--- src/rtl/ammo_pkg.sv ---
// Shared definitions for the ammo supply path: reloader state encoding, the
// default ammo width, and the saturating-add / three-way-minimum helpers that
// the weapon counter also uses.
package ammo_pkg;

    // Default width of every ammo quantity (rounds), weapon and reserve alike.
    localparam int AMMO_N = 9;

    // Reloader sequencing: wait out the reload delay, then move rounds in chunks.
    typedef enum logic [1:0] {
        IDLE     = 2'd0,
        PREP     = 2'd1,
        TRANSFER = 2'd2,
        DONE     = 2'd3
    } reload_state_t;

    // Unsigned add clamped to limit. The sum is formed one bit wider so a
    // carry out can never wrap back under the limit.
    function automatic logic [31:0] sat_add(input logic [31:0] a,
                                            input logic [31:0] b,
                                            input logic [31:0] limit);
        logic [32:0] sum;
        sum = {1'b0, a} + {1'b0, b};
        if (sum > {1'b0, limit}) begin
            return limit;
        end
        return sum[31:0];
    endfunction

    // Smallest of three unsigned quantities.
    function automatic logic [31:0] min3(input logic [31:0] a,
                                         input logic [31:0] b,
                                         input logic [31:0] c);
        logic [31:0] m;
        m = a;
        if (b < m) begin
            m = b;
        end
        if (c < m) begin
            m = c;
        end
        return m;
    endfunction

endpackage

--- src/rtl/ammo_reloader_chunk_calc.sv ---
// Chunk size for one TRANSFER cycle: never more than CHUNK rounds, never more
// than the reserve holds, never more than the room left in the weapon. Room is
// worked out one bit wider so a weapon_max that drops below the shadow count
// gives zero room instead of a huge wrapped value.
module chunk_calc
    import ammo_pkg::*;
#(
    parameter int N     = AMMO_N,
    parameter int CHUNK = 16
)(
    input  logic [N-1:0] reserve,
    input  logic [N-1:0] shadow,
    input  logic [N-1:0] weapon_max,
    output logic [N-1:0] k
);

    logic [N:0] room;

    // Room left in the weapon, then the three-way minimum.
    always_comb begin
        room = '0;
        if ({1'b0, weapon_max} > {1'b0, shadow}) begin
            room = {1'b0, weapon_max} - {1'b0, shadow};
        end
        k = N'(min3(32'(CHUNK), 32'(reserve), 32'(room)));
    end

endmodule

--- src/rtl/ammo_reloader.sv ---
// Ammo reloader: keeps a reserve magazine and feeds the weapon counter in
// chunks, each chunk a one-cycle load strobe carrying the new absolute ammo
// value. Firing during a reload aborts it with an error pulse; rounds already
// loaded are kept.
// Optional feature: define AUTO_RELOAD_EN to let the block start a reload on
// its own when the weapon drops below LOW_THRESH (that parameter only exists
// in that build).
module ammo_reloader
    import ammo_pkg::*;
#(
    parameter int N            = AMMO_N,
    parameter int CHUNK        = 16,
    parameter int RELOAD_DELAY = 4
`ifdef AUTO_RELOAD_EN
    ,
    parameter int LOW_THRESH   = 32
`endif
)(
    input  logic         clk,
    input  logic         rst,
    input  logic         store_load,
    input  logic [N-1:0] store_in,
    input  logic         reload_req,
    input  logic         firing,
    input  logic [N-1:0] weapon_ammo,
    input  logic [N-1:0] weapon_max,
    output logic [N-1:0] ammo_out,
    output logic         load,
    output logic         busy,
    output logic         done,
    output logic         error,
    output logic [N-1:0] reserve
);

    // Delay counter is loaded with RELOAD_DELAY-1, so this many bits suffice.
    localparam int DW = (RELOAD_DELAY > 1) ? $clog2(RELOAD_DELAY) : 1;
    localparam logic [31:0] RESERVE_MAX = 32'((2 ** N) - 1);

    reload_state_t state;
    logic [DW-1:0] delay_cnt;
    logic [N-1:0]  shadow;
    logic          rearm_hold;

    logic [N-1:0]  chunk_k;
    logic [N-1:0]  take;
    logic [N-1:0]  reserve_after;
    logic [N-1:0]  store_add;
    logic [N-1:0]  reserve_next;
    logic [N:0]    shadow_sum;
    logic          weapon_full;
    logic          auto_trig;

    chunk_calc #(
        .N     (N),
        .CHUNK (CHUNK)
    ) u_chunk_calc (
        .reserve    (reserve),
        .shadow     (shadow),
        .weapon_max (weapon_max),
        .k          (chunk_k)
    );

`ifdef AUTO_RELOAD_EN
    // Self-started reload when the weapon runs low. An empty reserve simply
    // keeps it from firing, so it never produces an error.
    assign auto_trig = ({1'b0, weapon_ammo} < (N+1)'(LOW_THRESH)) && !firing && (reserve != '0);
`else
    // Only an explicit request can start a reload in this build.
    assign auto_trig = 1'b0;
`endif

    // Rounds actually leaving the reserve this cycle, the resupply amount, and
    // the resulting reserve. The chunk is taken first, so the subtraction can
    // never underflow; only the resupply needs saturating.
    always_comb begin
        take = '0;
        if ((state == TRANSFER) && !firing) begin
            take = chunk_k;
        end
        store_add = '0;
        if (store_load) begin
            store_add = store_in;
        end
        reserve_after = reserve - take;
        reserve_next  = N'(sat_add(32'(reserve_after), 32'(store_add), RESERVE_MAX));
        shadow_sum    = {1'b0, shadow} + {1'b0, chunk_k};
        weapon_full   = {1'b0, weapon_ammo} >= {1'b0, weapon_max};
    end

    // Reload sequencer plus the reserve, shadow and delay registers; every
    // output is registered here so the weapon counter sees clean strobes.
    always_ff @(posedge clk) begin
        if (rst) begin
            state      <= IDLE;
            delay_cnt  <= '0;
            shadow     <= '0;
            rearm_hold <= 1'b0;
            reserve    <= '0;
            ammo_out   <= '0;
            load       <= 1'b0;
            busy       <= 1'b0;
            done       <= 1'b0;
            error      <= 1'b0;
        end else begin
            load    <= 1'b0;
            done    <= 1'b0;
            error   <= 1'b0;
            reserve <= reserve_next;

            case (state)
                IDLE: begin
                    if (rearm_hold) begin
                        rearm_hold <= 1'b0;
                    end else if (reload_req) begin
                        if ((reserve == '0) || firing) begin
                            error <= 1'b1;
                        end else if (!weapon_full) begin
                            shadow    <= weapon_ammo;
                            delay_cnt <= DW'(RELOAD_DELAY - 1);
                            busy      <= 1'b1;
                            state     <= PREP;
                        end
                    end else if (auto_trig && !weapon_full) begin
                        shadow    <= weapon_ammo;
                        delay_cnt <= DW'(RELOAD_DELAY - 1);
                        busy      <= 1'b1;
                        state     <= PREP;
                    end
                end

                PREP: begin
                    if (firing) begin
                        error <= 1'b1;
                        busy  <= 1'b0;
                        state <= IDLE;
                    end else if (delay_cnt == '0) begin
                        state <= TRANSFER;
                    end else begin
                        delay_cnt <= delay_cnt - 1'b1;
                    end
                end

                TRANSFER: begin
                    if (firing) begin
                        error <= 1'b1;
                        busy  <= 1'b0;
                        state <= IDLE;
                    end else begin
                        shadow <= shadow_sum[N-1:0];
                        if (chunk_k != '0) begin
                            ammo_out <= shadow_sum[N-1:0];
                            load     <= 1'b1;
                        end
                        if ((shadow_sum >= {1'b0, weapon_max}) || (reserve_after == '0)) begin
                            busy  <= 1'b0;
                            done  <= 1'b1;
                            state <= DONE;
                        end
                    end
                end

                DONE: begin
                    rearm_hold <= 1'b1;
                    state      <= IDLE;
                end

                default: begin
                    busy  <= 1'b0;
                    state <= IDLE;
                end
            endcase
        end
    end

endmodule

--- config.mk ---
export PLATFORM = asap7
export DESIGN_NAME = ammo_reloader
export DESIGN_NICKNAME = d
export VERILOG_FILES = /design/src/rtl/ammo_pkg.sv /design/src/rtl/ammo_reloader_chunk_calc.sv /design/src/rtl/ammo_reloader.sv
export SDC_FILE = /design/constraint.sdc
export NUM_CORES = 1
export LEC_CHECK = 0
export BUFFER_PORTS_ARGS = -buffer_cell BUFx2_ASAP7_75t_R
export CELL_PAD_IN_SITES_DETAIL_PLACEMENT = 0
export CELL_PAD_IN_SITES_GLOBAL_PLACEMENT = 2
export CORE_MARGIN = 1.5
export CORE_UTILIZATION = 25
export CORNER = TC
export DETAILED_ROUTE_END_ITERATION = 8
export MAX_ROUTING_LAYER = M5
export PLACE_DENSITY = 0.69
export SLEW_MARGIN = 20
export SYNTH_ARGS = -nofsm -noshare
export SYNTH_HDL_FRONTEND = slang
export SYNTH_HIERARCHICAL = 1
export SYNTH_MINIMUM_KEEP_SIZE = 0
export SYNTH_SLANG_ARGS = --single-unit
--- constraint.sdc ---
# times in ps, capacitances in fF
create_clock -name clk -period 2820 [get_ports clk]
set_input_delay 564 -clock clk [delete_from_list [all_inputs] [get_ports clk]]
set_output_delay 564 -clock clk [all_outputs]
set_load 0.5 [all_outputs]
; ---- Word level (Yosys, flattened, before mapping)
; Index checks and enable logic that the tools add are counted.
[op_classes]
magnitude_cmp = 6
n_eq_ne = 13
n_mux = 46
bitwise = 2
add_sub_neg = 5
n_reduce_logical = 20
[op_table]
columns = op, n
row1 = $mux 9, 11
row2 = $mux 2, 14
row3 = $add 9x9->10, 2
row4 = $logic_not 9->1, 2
row5 = $pmux 9 s2, 1
row6 = $ne 2x2->1 const B, 8
row7 = $mux 1, 14
row8 = $reduce_and 7->1, 2
row9 = $reduce_and 6->1, 2
row10 = $ge 10x9->1, 1
row11 = $gt 10x9->1 const B, 1
row12 = $lt 10x9->1, 1
row13 = $mux 10, 1
row14 = $sub 9x9->10, 1
row15 = $ge 9x9->1, 1
row16 = $gt 9x9->1, 1
row17 = $lt 9x5->1 const B, 1
row18 = $reduce_bool 9->1, 1
row19 = $sub 9x9->9, 1
row20 = $pmux 2 s4, 1
row21 = $reduce_bool 2->1, 3
row22 = $eq 2x2->1 const B, 2
row23 = $logic_not 2->1, 2
row24 = $pmux 1 s2, 2
row25 = 14 further kinds, 16
[totals]
output_inout_bits = 22
ff_bits = 36

; ---- Depth between registers and ports, before layout
; Gate-level depths: netlist of run 1.
[depth]
ltp_word = 11
mapped_depth = 30

; ---- Hierarchy
; The synthesis of run 1 kept the hierarchy.
[by_module_without_submodules]
columns = mod, area_per_inst_um2, n_inst, cells_each
row1 = ammo_reloader, 52.911, 1, 445
row2 = chunk_calc, 15.499, 1, 136

; ---- Worst setup path before layout of run 1
; OpenSTA, ideal clock, no wires.
[synth_path]
kind = in2reg
startpoint = input weapon_max[3]
endpoint = register reserve[8]
arrival_ps = 1363.1
cell_stages = 27
slack_ps = 1435.4
setup_time_ps = 21.5
path_cell_list = BUFx6f > XOR2x1 > OR5x1 > OR3x1 > OA21x2 > OA222x2 > OA211x2 > OA211x2 > OA211x2 > AO21x2 > BUFx2 > NAND2x1 > OR2x2 > FAx1 > FAx1 > FAx1 > INVx1 > FAx1 > INVx1 > OA211x2 > AO21x1 > OA33x2 > AO21x1 > AO21x1 > AO222x2 > XNOR2x2 > AOI21x1
[synth_via]
elab_chain_len = 10
[synth_rtl]
columns = element, line
row1 = "start, declared", ammo_reloader.sv:26  ; input logic [N-1:0] weapon_max,
row2 = $sub 9x9->10 or $gt 9x9->1 (tied branches), "ammo_reloader_chunk_calc.sv:23, ammo_reloader_chunk_calc.sv:22"
row3 = $mux 10 (*), ammo_reloader_chunk_calc.sv:22  ; if ({1'b0, weapon_max} > {1'b0, shadow}) begin
row4 = $lt 10x9->1, ammo_pkg.sv:39  ; if (c < m) begin
row5 = $mux 9 (*), ammo_pkg.sv:39
row6 = net chunk_k[0], ammo_reloader.sv:44  ; logic [N-1:0] chunk_k;
row7 = $mux 9 (*), ammo_reloader.sv:77  ; if ((state == TRANSFER) && !firing) begin
row8 = $sub 9x9->9 (*), ammo_reloader.sv:84  ; reserve_after = reserve - take;
row9 = $add 9x9->10 (*), ammo_pkg.sv:23  ; sum = {1'b0, a} + {1'b0, b};
row10 = $gt 10x9->1, ammo_pkg.sv:24  ; if (sum > {1'b0, limit}) begin
row11 = $mux 1, ammo_pkg.sv:24
row12 = $mux 9 (*), ammo_pkg.sv:27  ; return sum[31:0];
row13 = "end signal, assigned", ammo_reloader.sv:108  ; reserve <= reserve_next;
row14 = "end, declared", ammo_reloader.sv:32  ; output logic [N-1:0] reserve
; The timed path passes the listed nets; every way through them passes the cells marked *.
; A chain may end at the register's enable or synchronous reset.

; ---- Worst setup path in the final report of run 1
[layout_path]
startpoint = input weapon_max[0]
endpoint = register reserve[8]
; Same word-level chain as after synthesis.

==> run_results.csv, run 1 <==
group,metric,value,unit
outcome,status,"complete, no violations",
floorplan,io_pins,54,
floorplan,initial_core_util,0.2556,
setup_path,crit_type,"in -> reg",
setup_path,critical_path_arrival,1405,ps
floorplan,die-height,19.54,um
clocking,cts_tree,"done",
logic_synthesis,synth.avg_cell_area,0.1177,um^2
power,p_leak,62.11,nW
worst_hold_path,hold_path.class,"reg -> reg",
drt,drt_wl_total,1.773,mm
final_layout,area_delta_synth_final,8.398,%
floorplan,coreArea,267.7,um^2
clocking,clk_latency,59,ps
grt,grtUsageTotal,0.07220,
setup_path,crit_path_end_kind,"register",
logic_synthesis,syn_inst,581,
sta,fmax,735.0,MHz
drt,wl_per_cell,2.412,um
power,peakVddDrop,0.4336,mV
logic_synthesis,async_reset_ff_frac,0,
place,dp_hpwl,1.443,mm
logic_synthesis,synth_seq_cells,36,
drt,ant_nets,0,
flow_run,drv_cap,0,
logic_synthesis,yosysTopAreaCell,"DFFHQNx1",
sta,period_needed,1361,ps
floorplan,fp-row-count,60,
place,dp_cells,727,
grt,grt_first_pass_wirelength,2.727,mm
sta,rsz0062_at_grt,"false",
setup_path,cp-start-kind,"input port",
clocking,cts_setup_buffers,0,
logic_synthesis,ys_dominant_reg_cell,"DFFHQNx1",
sta,slew_headroom,0.5308,
place,finalWeightedCongestion,0.6186,
clocking,clock_path_buffers,2,
clocking,cts_resized,0,
drt,first_pass_iters,4,
drt,first_iter_violations,101,
sta,fin_skew,4.413,ps
place,port_buffers,53,
logic_synthesis,synth_seq_area_share,0.1535,
sta,tightest_slew,150.2,ps
clocking,clkSlewWorstSetupHoldPaths,23,ps
power,p_per_area,1585,nW/um^2
logic_synthesis,synth_area_leaders,"DFFHQNx1 (15%), XNOR2x2 (9.6%), AND2x2 (5.9%)",
final_layout,final_util,0.2770,
clocking,cts_root_buf,"BUFx4",
final_layout,layoutNonFillerInstCount,735,
drt,drc,0,
grt,grt_overflow,0,
final_layout,final_area,74.15,um^2
final_layout,antenna_cells,0,
logic_synthesis,yosysWarnings,33,
logic_synthesis,synth_top_cell_area_share,0.1535,
sta,layout_worst_path_cycle_share,0.4825,
place,place_area,73.13,um^2
drt,routed_via_density,7.369,
final_layout,nets,653,
clocking,cts_hold_buffers,0,
sta,setup_viol,0,
setup_path,path_max_fanout,9,
sta,drv_slew,0,
grt,grt_pass1_vias,5031,
grt,grt_start_max_net_pins,22,
clocking,htreeDepth,2,
setup_path,cp_data_required_time,2864,ps
floorplan,die-width,19.54,um
logic_synthesis,synth.most_common_cell,"INVx1",
final_layout,layout-drive-gt1-share,0.4569,
floorplan,die_area,381.9,um^2
logic_synthesis,ys_types,50,
logic_synthesis,synth_commonest_cells,"INVx1 (80), AND2x2 (46), XNOR2x2 (41)",
sta,hold_violations,0,
logic_synthesis,syn_area,68.41,um^2
clocking,cts_buffers,5,
drt,dr_total_vias,5416,
clocking,cts_sinks,36,
sta,setup_tns,0,ps
-- per-layer routing --
| layer | vias up | GRT usage | wire (um) | share of wire |
|---|---|---|---|---|
| M5 | 0 | 0.01297 | 50 | 0.028 |
| M4 | 42 | 0.01203 | 119 | 0.067 |
| M3 | 251 | 0.1078 | 822 | 0.46 |
| M6 | 0 | - | 0 | 0 |
| M2 | 3020 | 0.1365 | 781 | 0.44 |
| M1 | 2103 | - | - | - |
| M7 | - | - | 0 | 0 |
-- registers in the layout, indices dropped and copies added, names as in the netlist --
signal      flops
rearm_hold      1
busy            1
delay_cnt       2
state           2
ammo_out        9
error           1
load            1
shadow          9
done            1
reserve         9
-- worst max-delay path: stages --
cell     delay, ps
BUFx2           26
XOR2x2          36
OR5x1           54
NOR2x1          22
INVx1           21
OA222x2         35
OA211x2         36
OA211x2         39
OA211x2         35
AO21x2          39
NAND2x1         22
OR2x2           27
FAx1            62
FAx1            40
FAx1            30
INVx1           19
FAx1            36
INVx1           23
OA211x2         35
AO21x1          25
OA33x2          36
AO21x1          32
AO21x1          25
AO222x2         41
XNOR2x2         27
AOI21x1         11
-- cell usage in the layout, fill, tap and decap left out, types with 15 or more instances in the layout --
master,instances
AND2x2,46
AND3x1,18
AO21x1,39
AOI21x1,15
BUFx2,53
DFFHQNx1,36
INVx1,80
MAJx2,15
NAND2x1,28
OA211x2,30
OA21x2,17
XNOR2x2,41
XOR2x2,18
-- through the flow --
step                      hold WS (ps)  worst slack (ps)  total power [mW]
after floorplan                  56.49              1435           0.09567
after global placement           58.72              1404            0.1057
after detailed placement         58.23              1398            0.1060
after CTS                        59.03              1462            0.1183
after global routing             63.08              1422            0.1228
final                            58.45              1459            0.1175
-- cell type report --
cell class,instances,area [um^2]
clock buffer,7,0.9185
clock inverter,1,0.1021
fill,1275,193.5
inverter,84,3.747
multi-input combinational,430,51.35
sequential,36,10.50
tap,120,3.499
tie,4,0.1750
timing repair buffer,53,3.864
-- cells by family (layout without fill, tap and decap cells) --
kind of cell,count (synthesis),in the layout,share of synthesized area
fa+ha+maj,22,22,0.04966
flops,36,36,0.1535
xor+xnor,60,60,0.1409
other cells,1,4,0.0006394
simple gates,169,169,0.2332
buf+inv,114,145,0.09527
compound gates,179,179,0.3269
-- worst paths after layout --
check             slack (ps)                      from                        to  cells past startpoint
setup / recovery        1459             weapon_max[0]     reserve[8]$_SDFF_PP0_                     26
hold / removal            58  ammo_out[0]$_SDFFE_PP0P_  ammo_out[0]$_SDFFE_PP0P_                      1
setup reg to reg        1874     reserve[6]$_SDFF_PP0_     reserve[8]$_SDFF_PP0_                     26
hold reg to reg           58  ammo_out[0]$_SDFFE_PP0P_  ammo_out[0]$_SDFFE_PP0P_                      1
-- power by group --
part | switching (mW) | total (mW) | leakage (nW) | internal (mW)
Sequential | 0.00415 | 0.0239 | 8.03 | 0.0197
Clock | 0.00594 | 0.0123 | 1.34 | 0.00639
Combinational | 0.0411 | 0.0813 | 52.7 | 0.0401
(Power assumes the default switching activity.)
==> inputs of run 2 (changes only) <==
--- a/config.mk
+++ b/config.mk
@@ -13,7 +13,7 @@
 export CORNER = TC
 export DETAILED_ROUTE_END_ITERATION = 8
 export MAX_ROUTING_LAYER = M5
-export PLACE_DENSITY = 0.69
+export PLACE_DENSITY = 0.72
 export SLEW_MARGIN = 20
 export SYNTH_ARGS = -nofsm -noshare
 export SYNTH_HDL_FRONTEND = slang
==> constraint.sdc (replaced) <==
# times in ps, capacitances in fF
create_clock -name clk -period 1150 [get_ports clk]
set_input_delay 230 -clock clk [delete_from_list [all_inputs] [get_ports clk]]
set_output_delay 230 -clock clk [all_outputs]
set_load 0.5 [all_outputs]
==> run 2 against run 1 <==
  * Sequential share of layout area increased by 0.050 points
  * Sequential cell count is the same
  * Hold slack gained 0.65 ps
  * Total power is 140% higher
  * Register-to-register slack got worse by 1700 ps
  * Final area is 0.35% lower
  * Via count rose by 1.6%
  * Clock skew is 0.48 ps lower
  * Non-clock buffer count unchanged
  * Critical path type unchanged
==> run_results.csv, run 2 (synthesis results as in run 1) <==
group,metric,value,unit
outcome,status,"complete, no violations",
power,p_leak,61.63,nW
flow_run,drv_cap,0,
clocking,cts_setup_buffers,0,
sta,hold_violations,0,
grt,grt_pass1_vias,5140,
final_layout,area_delta_synth_final,8.014,%
drt,first_iter_violations,98,
setup_path,critical_path_arrival,1073,ps
clocking,cts_resized,0,
sta,layout_worst_path_cycle_share,0.8940,
grt,grtUsageTotal,0.07259,
sta,slew_headroom,0.5319,
sta,period_needed,1028,ps
final_layout,layout_commonest_cell,"INVx1",
drt,routed_via_density,7.488,
final_layout,final_cell_mix,"INVx1 (80), BUFx2 (55), AND2x2 (46)",
clocking,clkSlewWorstSetupHoldPaths,25,ps
final_layout,layoutNonFillerInstCount,735,
floorplan,die-height,19.54,um
floorplan,fp-row-count,60,
clocking,cts_sinks,36,
grt,grt_start_max_net_pins,22,
worst_hold_path,hold_path.class,"reg -> reg",
drt,wl_per_cell,2.415,um
grt,grt_first_pass_wirelength,2.755,mm
sta,fmax,972.6,MHz
power,power_frac_seq,0.208,
power,peakVddDrop,0.9093,mV
place,dp_hpwl,1.430,mm
power,sw_frac_of_total,0.4440,
clocking,clock_path_buffers,2,
final_layout,antenna_cells,0,
power,p_sw,125.4,uW
setup_path,cp_data_required_time,1194,ps
floorplan,io_pins,54,
floorplan,coreArea,267.7,um^2
drt,drt_wl_total,1.775,mm
place,dp_cells,727,
grt,grt_overflow,0,
setup_path,cp-start-kind,"input port",
power,clock_power_share,0.088,
floorplan,die-width,19.54,um
clocking,cts_hold_buffers,0,
final_layout,largestRegisters,"ammo_out x9, reserve x9, shadow x9",
drt,dr_total_vias,5504,
clocking,cts_root_buf,"BUFx4",
sta,setup_tns,0,ps
sta,tightest_slew,149.8,ps
final_layout,layout-drive-gt1-share,0.4569,
clocking,cts_tree,"done",
sta,setup_viol,0,
setup_path,max_stage_delay,62,ps
drt,first_pass_iters,4,
power,power_frac_comb,0.705,
drt,drc,0,
sta,drv_slew,0,
power,p_per_area,3822,nW/um^2
clocking,clk_latency,59,ps
place,port_buffers,53,
sta,hold_ws,59.10,ps
sta,fin_skew,3.934,ps
floorplan,initial_core_util,0.2556,
final_layout,final_util,0.2760,
setup_path,crit_type,"in -> reg",
setup_path,path_max_fanout,11,
floorplan,die_area,381.9,um^2
clocking,cts_buffers,5,
sta,rsz0062_at_grt,"false",
clocking,htreeDepth,2,
setup_path,crit_path_end_kind,"register",
setup_path,cp_slowest_cell,"FAx1",
drt,ant_nets,0,
final_layout,nets,653,
place,finalWeightedCongestion,0.6145,
power,p_int,156.9,uW
-- run 2: cell count changes in the layout (fill, tap and decap cells not counted) --
cell	previous run	this run
BUFx10	2	0
BUFx2	53	55
-- run 2: worst max-delay path: cells and delay by family --
kind / cells / cell delay (ps)
adders and majority gates: 4 / 170
buffers and inverters: 4 / 96
and+or+nand+nor: 4 / 120
AOI/OAI and AO/OA: 12 / 390
xor gates and xnor gates: 2 / 60
-- run 2: power groups by stage --
stage          clock network, mW  registers (mW)  logic, mW
2_1_floorplan                  0          0.0570      0.178
3_3_place_gp                   0          0.0602      0.199
3_5_place_dp                   0          0.0603      0.199
4_1_cts                   0.0248          0.0586      0.200
5_1_grt                   0.0262          0.0594      0.210
6_report                  0.0247          0.0587      0.199
-- run 2: routing by layer --
layer	routed length, um	GRT usage	vias to the layer above
M6	0	-	0
M2	745	0.1326	3072
M5	51	0.01297	0
M4	151	0.01870	45
M7	0	-	-
M1	-	-	2102
M3	827	0.1073	285
-- run 2: layout make-up --
| class | count | area [um^2] |
|---|---|---|
| Multi-Input combinational cell | 430 | 51.35 |
| Timing Repair Buffer | 53 | 3.864 |
| Fill cell | 1233 | 193.8 |
| Inverter | 84 | 3.747 |
| Sequential cell | 36 | 10.50 |
| Clock buffer | 7 | 0.6561 |
| Tap cell | 120 | 3.499 |
| Clock inverter | 1 | 0.1021 |
| Tie cell | 4 | 0.1750 |
-- run 2: final timing paths --
path	startpoint	to	slack, ps	depth (start not counted)
min	ammo_out[0]$_SDFFE_PP0P_	ammo_out[0]$_SDFFE_PP0P_	59	1
max	weapon_max[6]	reserve[8]$_SDFF_PP0_	122	26
max reg2reg	reserve[6]$_SDFF_PP0_	reserve[8]$_SDFF_PP0_	203	26
min reg2reg	ammo_out[0]$_SDFFE_PP0P_	ammo_out[0]$_SDFFE_PP0P_	59	1
-- run 2: through the flow --
| stage | setup WS [ps] | area, um^2 | power, mW |
|---|---|---|---|
| 2_1_floorplan | 99.39 | 68.54 | 0.2345 |
| 3_3_place_gp | 68.14 | 73.13 | 0.2587 |
| 3_5_place_dp | 60.75 | 73.13 | 0.2595 |
| 4_1_cts | 122.2 | 73.89 | 0.2834 |
| 5_1_grt | 91.56 | 73.89 | 0.2952 |
| 6_report | 121.8 | 73.89 | 0.2824 |
==> inputs of run 3 (changes only) <==
--- a/config.mk
+++ b/config.mk
@@ -13,7 +13,7 @@
 export CORNER = TC
 export DETAILED_ROUTE_END_ITERATION = 8
 export MAX_ROUTING_LAYER = M5
-export PLACE_DENSITY = 0.72
+export PLACE_DENSITY = 0.69
 export SLEW_MARGIN = 20
 export SYNTH_ARGS = -nofsm -noshare
 export SYNTH_HDL_FRONTEND = slang
==> constraint.sdc (replaced) <==
# times in ps, capacitances in fF
create_clock -name clk -period 1060 [get_ports clk]
set_input_delay 212 -clock clk [delete_from_list [all_inputs] [get_ports clk]]
set_output_delay 212 -clock clk [all_outputs]
set_load 0.5 [all_outputs]
==> run 3 against run 2 <==
  * Register-to-register slack worse by 71 ps
  * Routed wire length increased by 0.62%
  * Utilization grew 0.44 points
  * Cell count grew 1.1%
  * Clock skew decreased by 0.59 ps
  * Final area increased by 1.6%
  * Global-route usage barely moved
  * Largest power group unchanged
==> run_results.csv, run 3 (synthesis results as in run 1) <==
group,metric,value,unit
clocking,cts_tree,"done",
drt,wl_m4,120,um
sta,tightest_slew,153.5,ps
place,port_buffers,53,
floorplan,die_area,381.9,um^2
final_layout,final_cell_mix,"INVx1 (80), BUFx2 (53), AND2x2 (46)",
flow_run,drv_cap,0,
final_layout,antenna_cells,0,
floorplan,io_pins,54,
clocking,clkSlewWorstSetupHoldPaths,26,ps
final_layout,final-seq-area,10.50,um^2
setup_path,cp_data_required_time,1104,ps
drt,wl_per_cell,2.404,um
setup_path,r2r_end,"reserve[8]$_SDFF_PP0_",
setup_path,cp-start-kind,"input port",
floorplan,die-height,19.54,um
setup_path,cp_slowest_cell,"FAx1",
grt,grt_start_max_net_pins,22,
floorplan,initial_core_util,0.2556,
grt,grt_pass1_vias,5076,
final_layout,nets,661,
sta,layout_worst_path_cycle_share,0.9367,
final_layout,layout-drive-gt1-share,0.4639,
final_layout,fillers,1277,
sta,fin_skew,3.342,ps
sta,rsz0062_at_grt,"false",
drt,routed_via_density,7.367,
worst_hold_path,hold_depth,1,
sta,slew_headroom,0.5203,
drt,drc,0,
setup_path,path_max_fanout,10,
worst_hold_path,min_to,"ammo_out[0]$_SDFFE_PP0P_",
setup_path,critical_path_arrival,1037,ps
clocking,cts_resized,0,
setup_path,crit_path_end_kind,"register",
place,finalWeightedCongestion,0.6317,
place,dp_hpwl,1.454,mm
sta,setup_viol,0,
final_layout,area_delta_synth_final,9.719,%
final_layout,final_area,75.06,um^2
drt,first_iter_violations,153,
drt,drt_wl_total,1.786,mm
sta,hold_violations,0,
outcome,status,"complete, no violations",
drt,ant_nets,0,
drt,wl_m3,842,um
place,place_area,73.83,um^2
setup_path,r2r-start,"reserve[6]$_SDFF_PP0_",
worst_hold_path,hold_path.class,"reg -> reg",
setup_path,reg2reg_slack,133,ps
worst_hold_path,hp-start,"ammo_out[0]$_SDFFE_PP0P_",
sta,setup_tns,0,ps
setup_path,max_stage_delay,62,ps
drt,dr_total_vias,5474,
final_layout,multi_input_area,51.35,um^2
clocking,cts_hold_buffers,0,
drt,m2Wirelength,773,um
power,peakVddDrop,1.537,mV
floorplan,coreArea,267.7,um^2
drt,first_pass_iters,4,
final_layout,largestRegisters,"ammo_out x9, reserve x9, shadow x9",
sta,period_needed,992.9,ps
clocking,cts_sinks,36,
final_layout,layout_commonest_cell,"INVx1",
sta,fmax,1007,MHz
clocking,cts_buffers,5,
clocking,htreeDepth,2,
clocking,clock_path_buffers,2,
setup_path,r2r_cells,26,
clocking,clk_latency,59,ps
floorplan,fp-row-count,60,
clocking,cts_setup_buffers,0,
power,p_leak,63.50,nW
setup_path,crit_type,"in -> reg",
power,p_per_area,4276,nW/um^2
grt,grt_overflow,0,
sta,drv_slew,0,
grt,grt_first_pass_wirelength,2.753,mm
clocking,cts_root_buf,"BUFx4",
floorplan,die-width,19.54,um
grt,grtUsageTotal,0.07246,
sta,hold_ws,59.85,ps
run 3: cell count changes in the layout (fill, tap and decap cells not counted), sizes merged:
cell,previous run,this run
BUF,60,68
run 3: final cells by class:
cell class / count / area share
clock buffers: 7 / 0.01535
clock inverters: 1 / 0.0009713
inverters: 84 / 0.04992
multi-input cells: 430 / 0.6842
flip-flops and latches: 36 / 0.1399
well taps: 120 / 0.04662
tie cells: 4 / 0.002331
repair buffers: 61 / 0.06080
run 3: critical path, delay by kind of cell:
family,cells,cell delay [ps]
AO/OA/AOI/OAI,12,381
XOR/XNOR,2,62
adder cells (fa/ha/maj),4,168
buffers and inverters,4,91
AND/OR/NAND/NOR,4,117
run 3: metrics by stage:
step                      utilization  worst slack, ps  cells  power (mW)
after global routing           0.2804            41.09    743      0.3351
after CTS                      0.2804            69.17    743      0.3225
after global placement         0.2758            11.38    735      0.2835
after floorplan                     -            27.39    584      0.2544
final                          0.2804            67.11    743      0.3209
after detailed placement       0.2758            7.647    735      0.2842
run 3: report_power, final:
group / leakage [nW] / internal (mW) / switching [mW] / total, mW
clock network: 1.70 / 0.0222 / 0.0164 / 0.0386
registers: 8.03 / 0.0525 / 0.0111 / 0.0636
logic: 53.8 / 0.108 / 0.110 / 0.219
run 3: routing by layer:
layer  global-route usage  share of wire  up-vias
M1                      -              -     2120
M6                      -              0        0
M3                 0.1106           0.47      268
M5                0.01266          0.028        0
M2                 0.1322           0.43     3048
M7                      -              0        -
M4                0.01466          0.067       38
run 3: worst max-delay path by stage:
stage	cells past startpoint	from	slack [ps]	to
2_1_floorplan	27	weapon_max[3]	27	reserve[8]$_SDFF_PP0_
3_3_place_gp	26	weapon_max[3]	11	reserve[8]$_SDFF_PP0_
3_5_place_dp	26	weapon_max[3]	8	reserve[8]$_SDFF_PP0_
4_1_cts	26	weapon_max[3]	69	reserve[8]$_SDFF_PP0_
5_1_grt	26	weapon_max[3]	41	reserve[8]$_SDFF_PP0_
6_report	26	weapon_max[3]	67	reserve[8]$_SDFF_PP0_
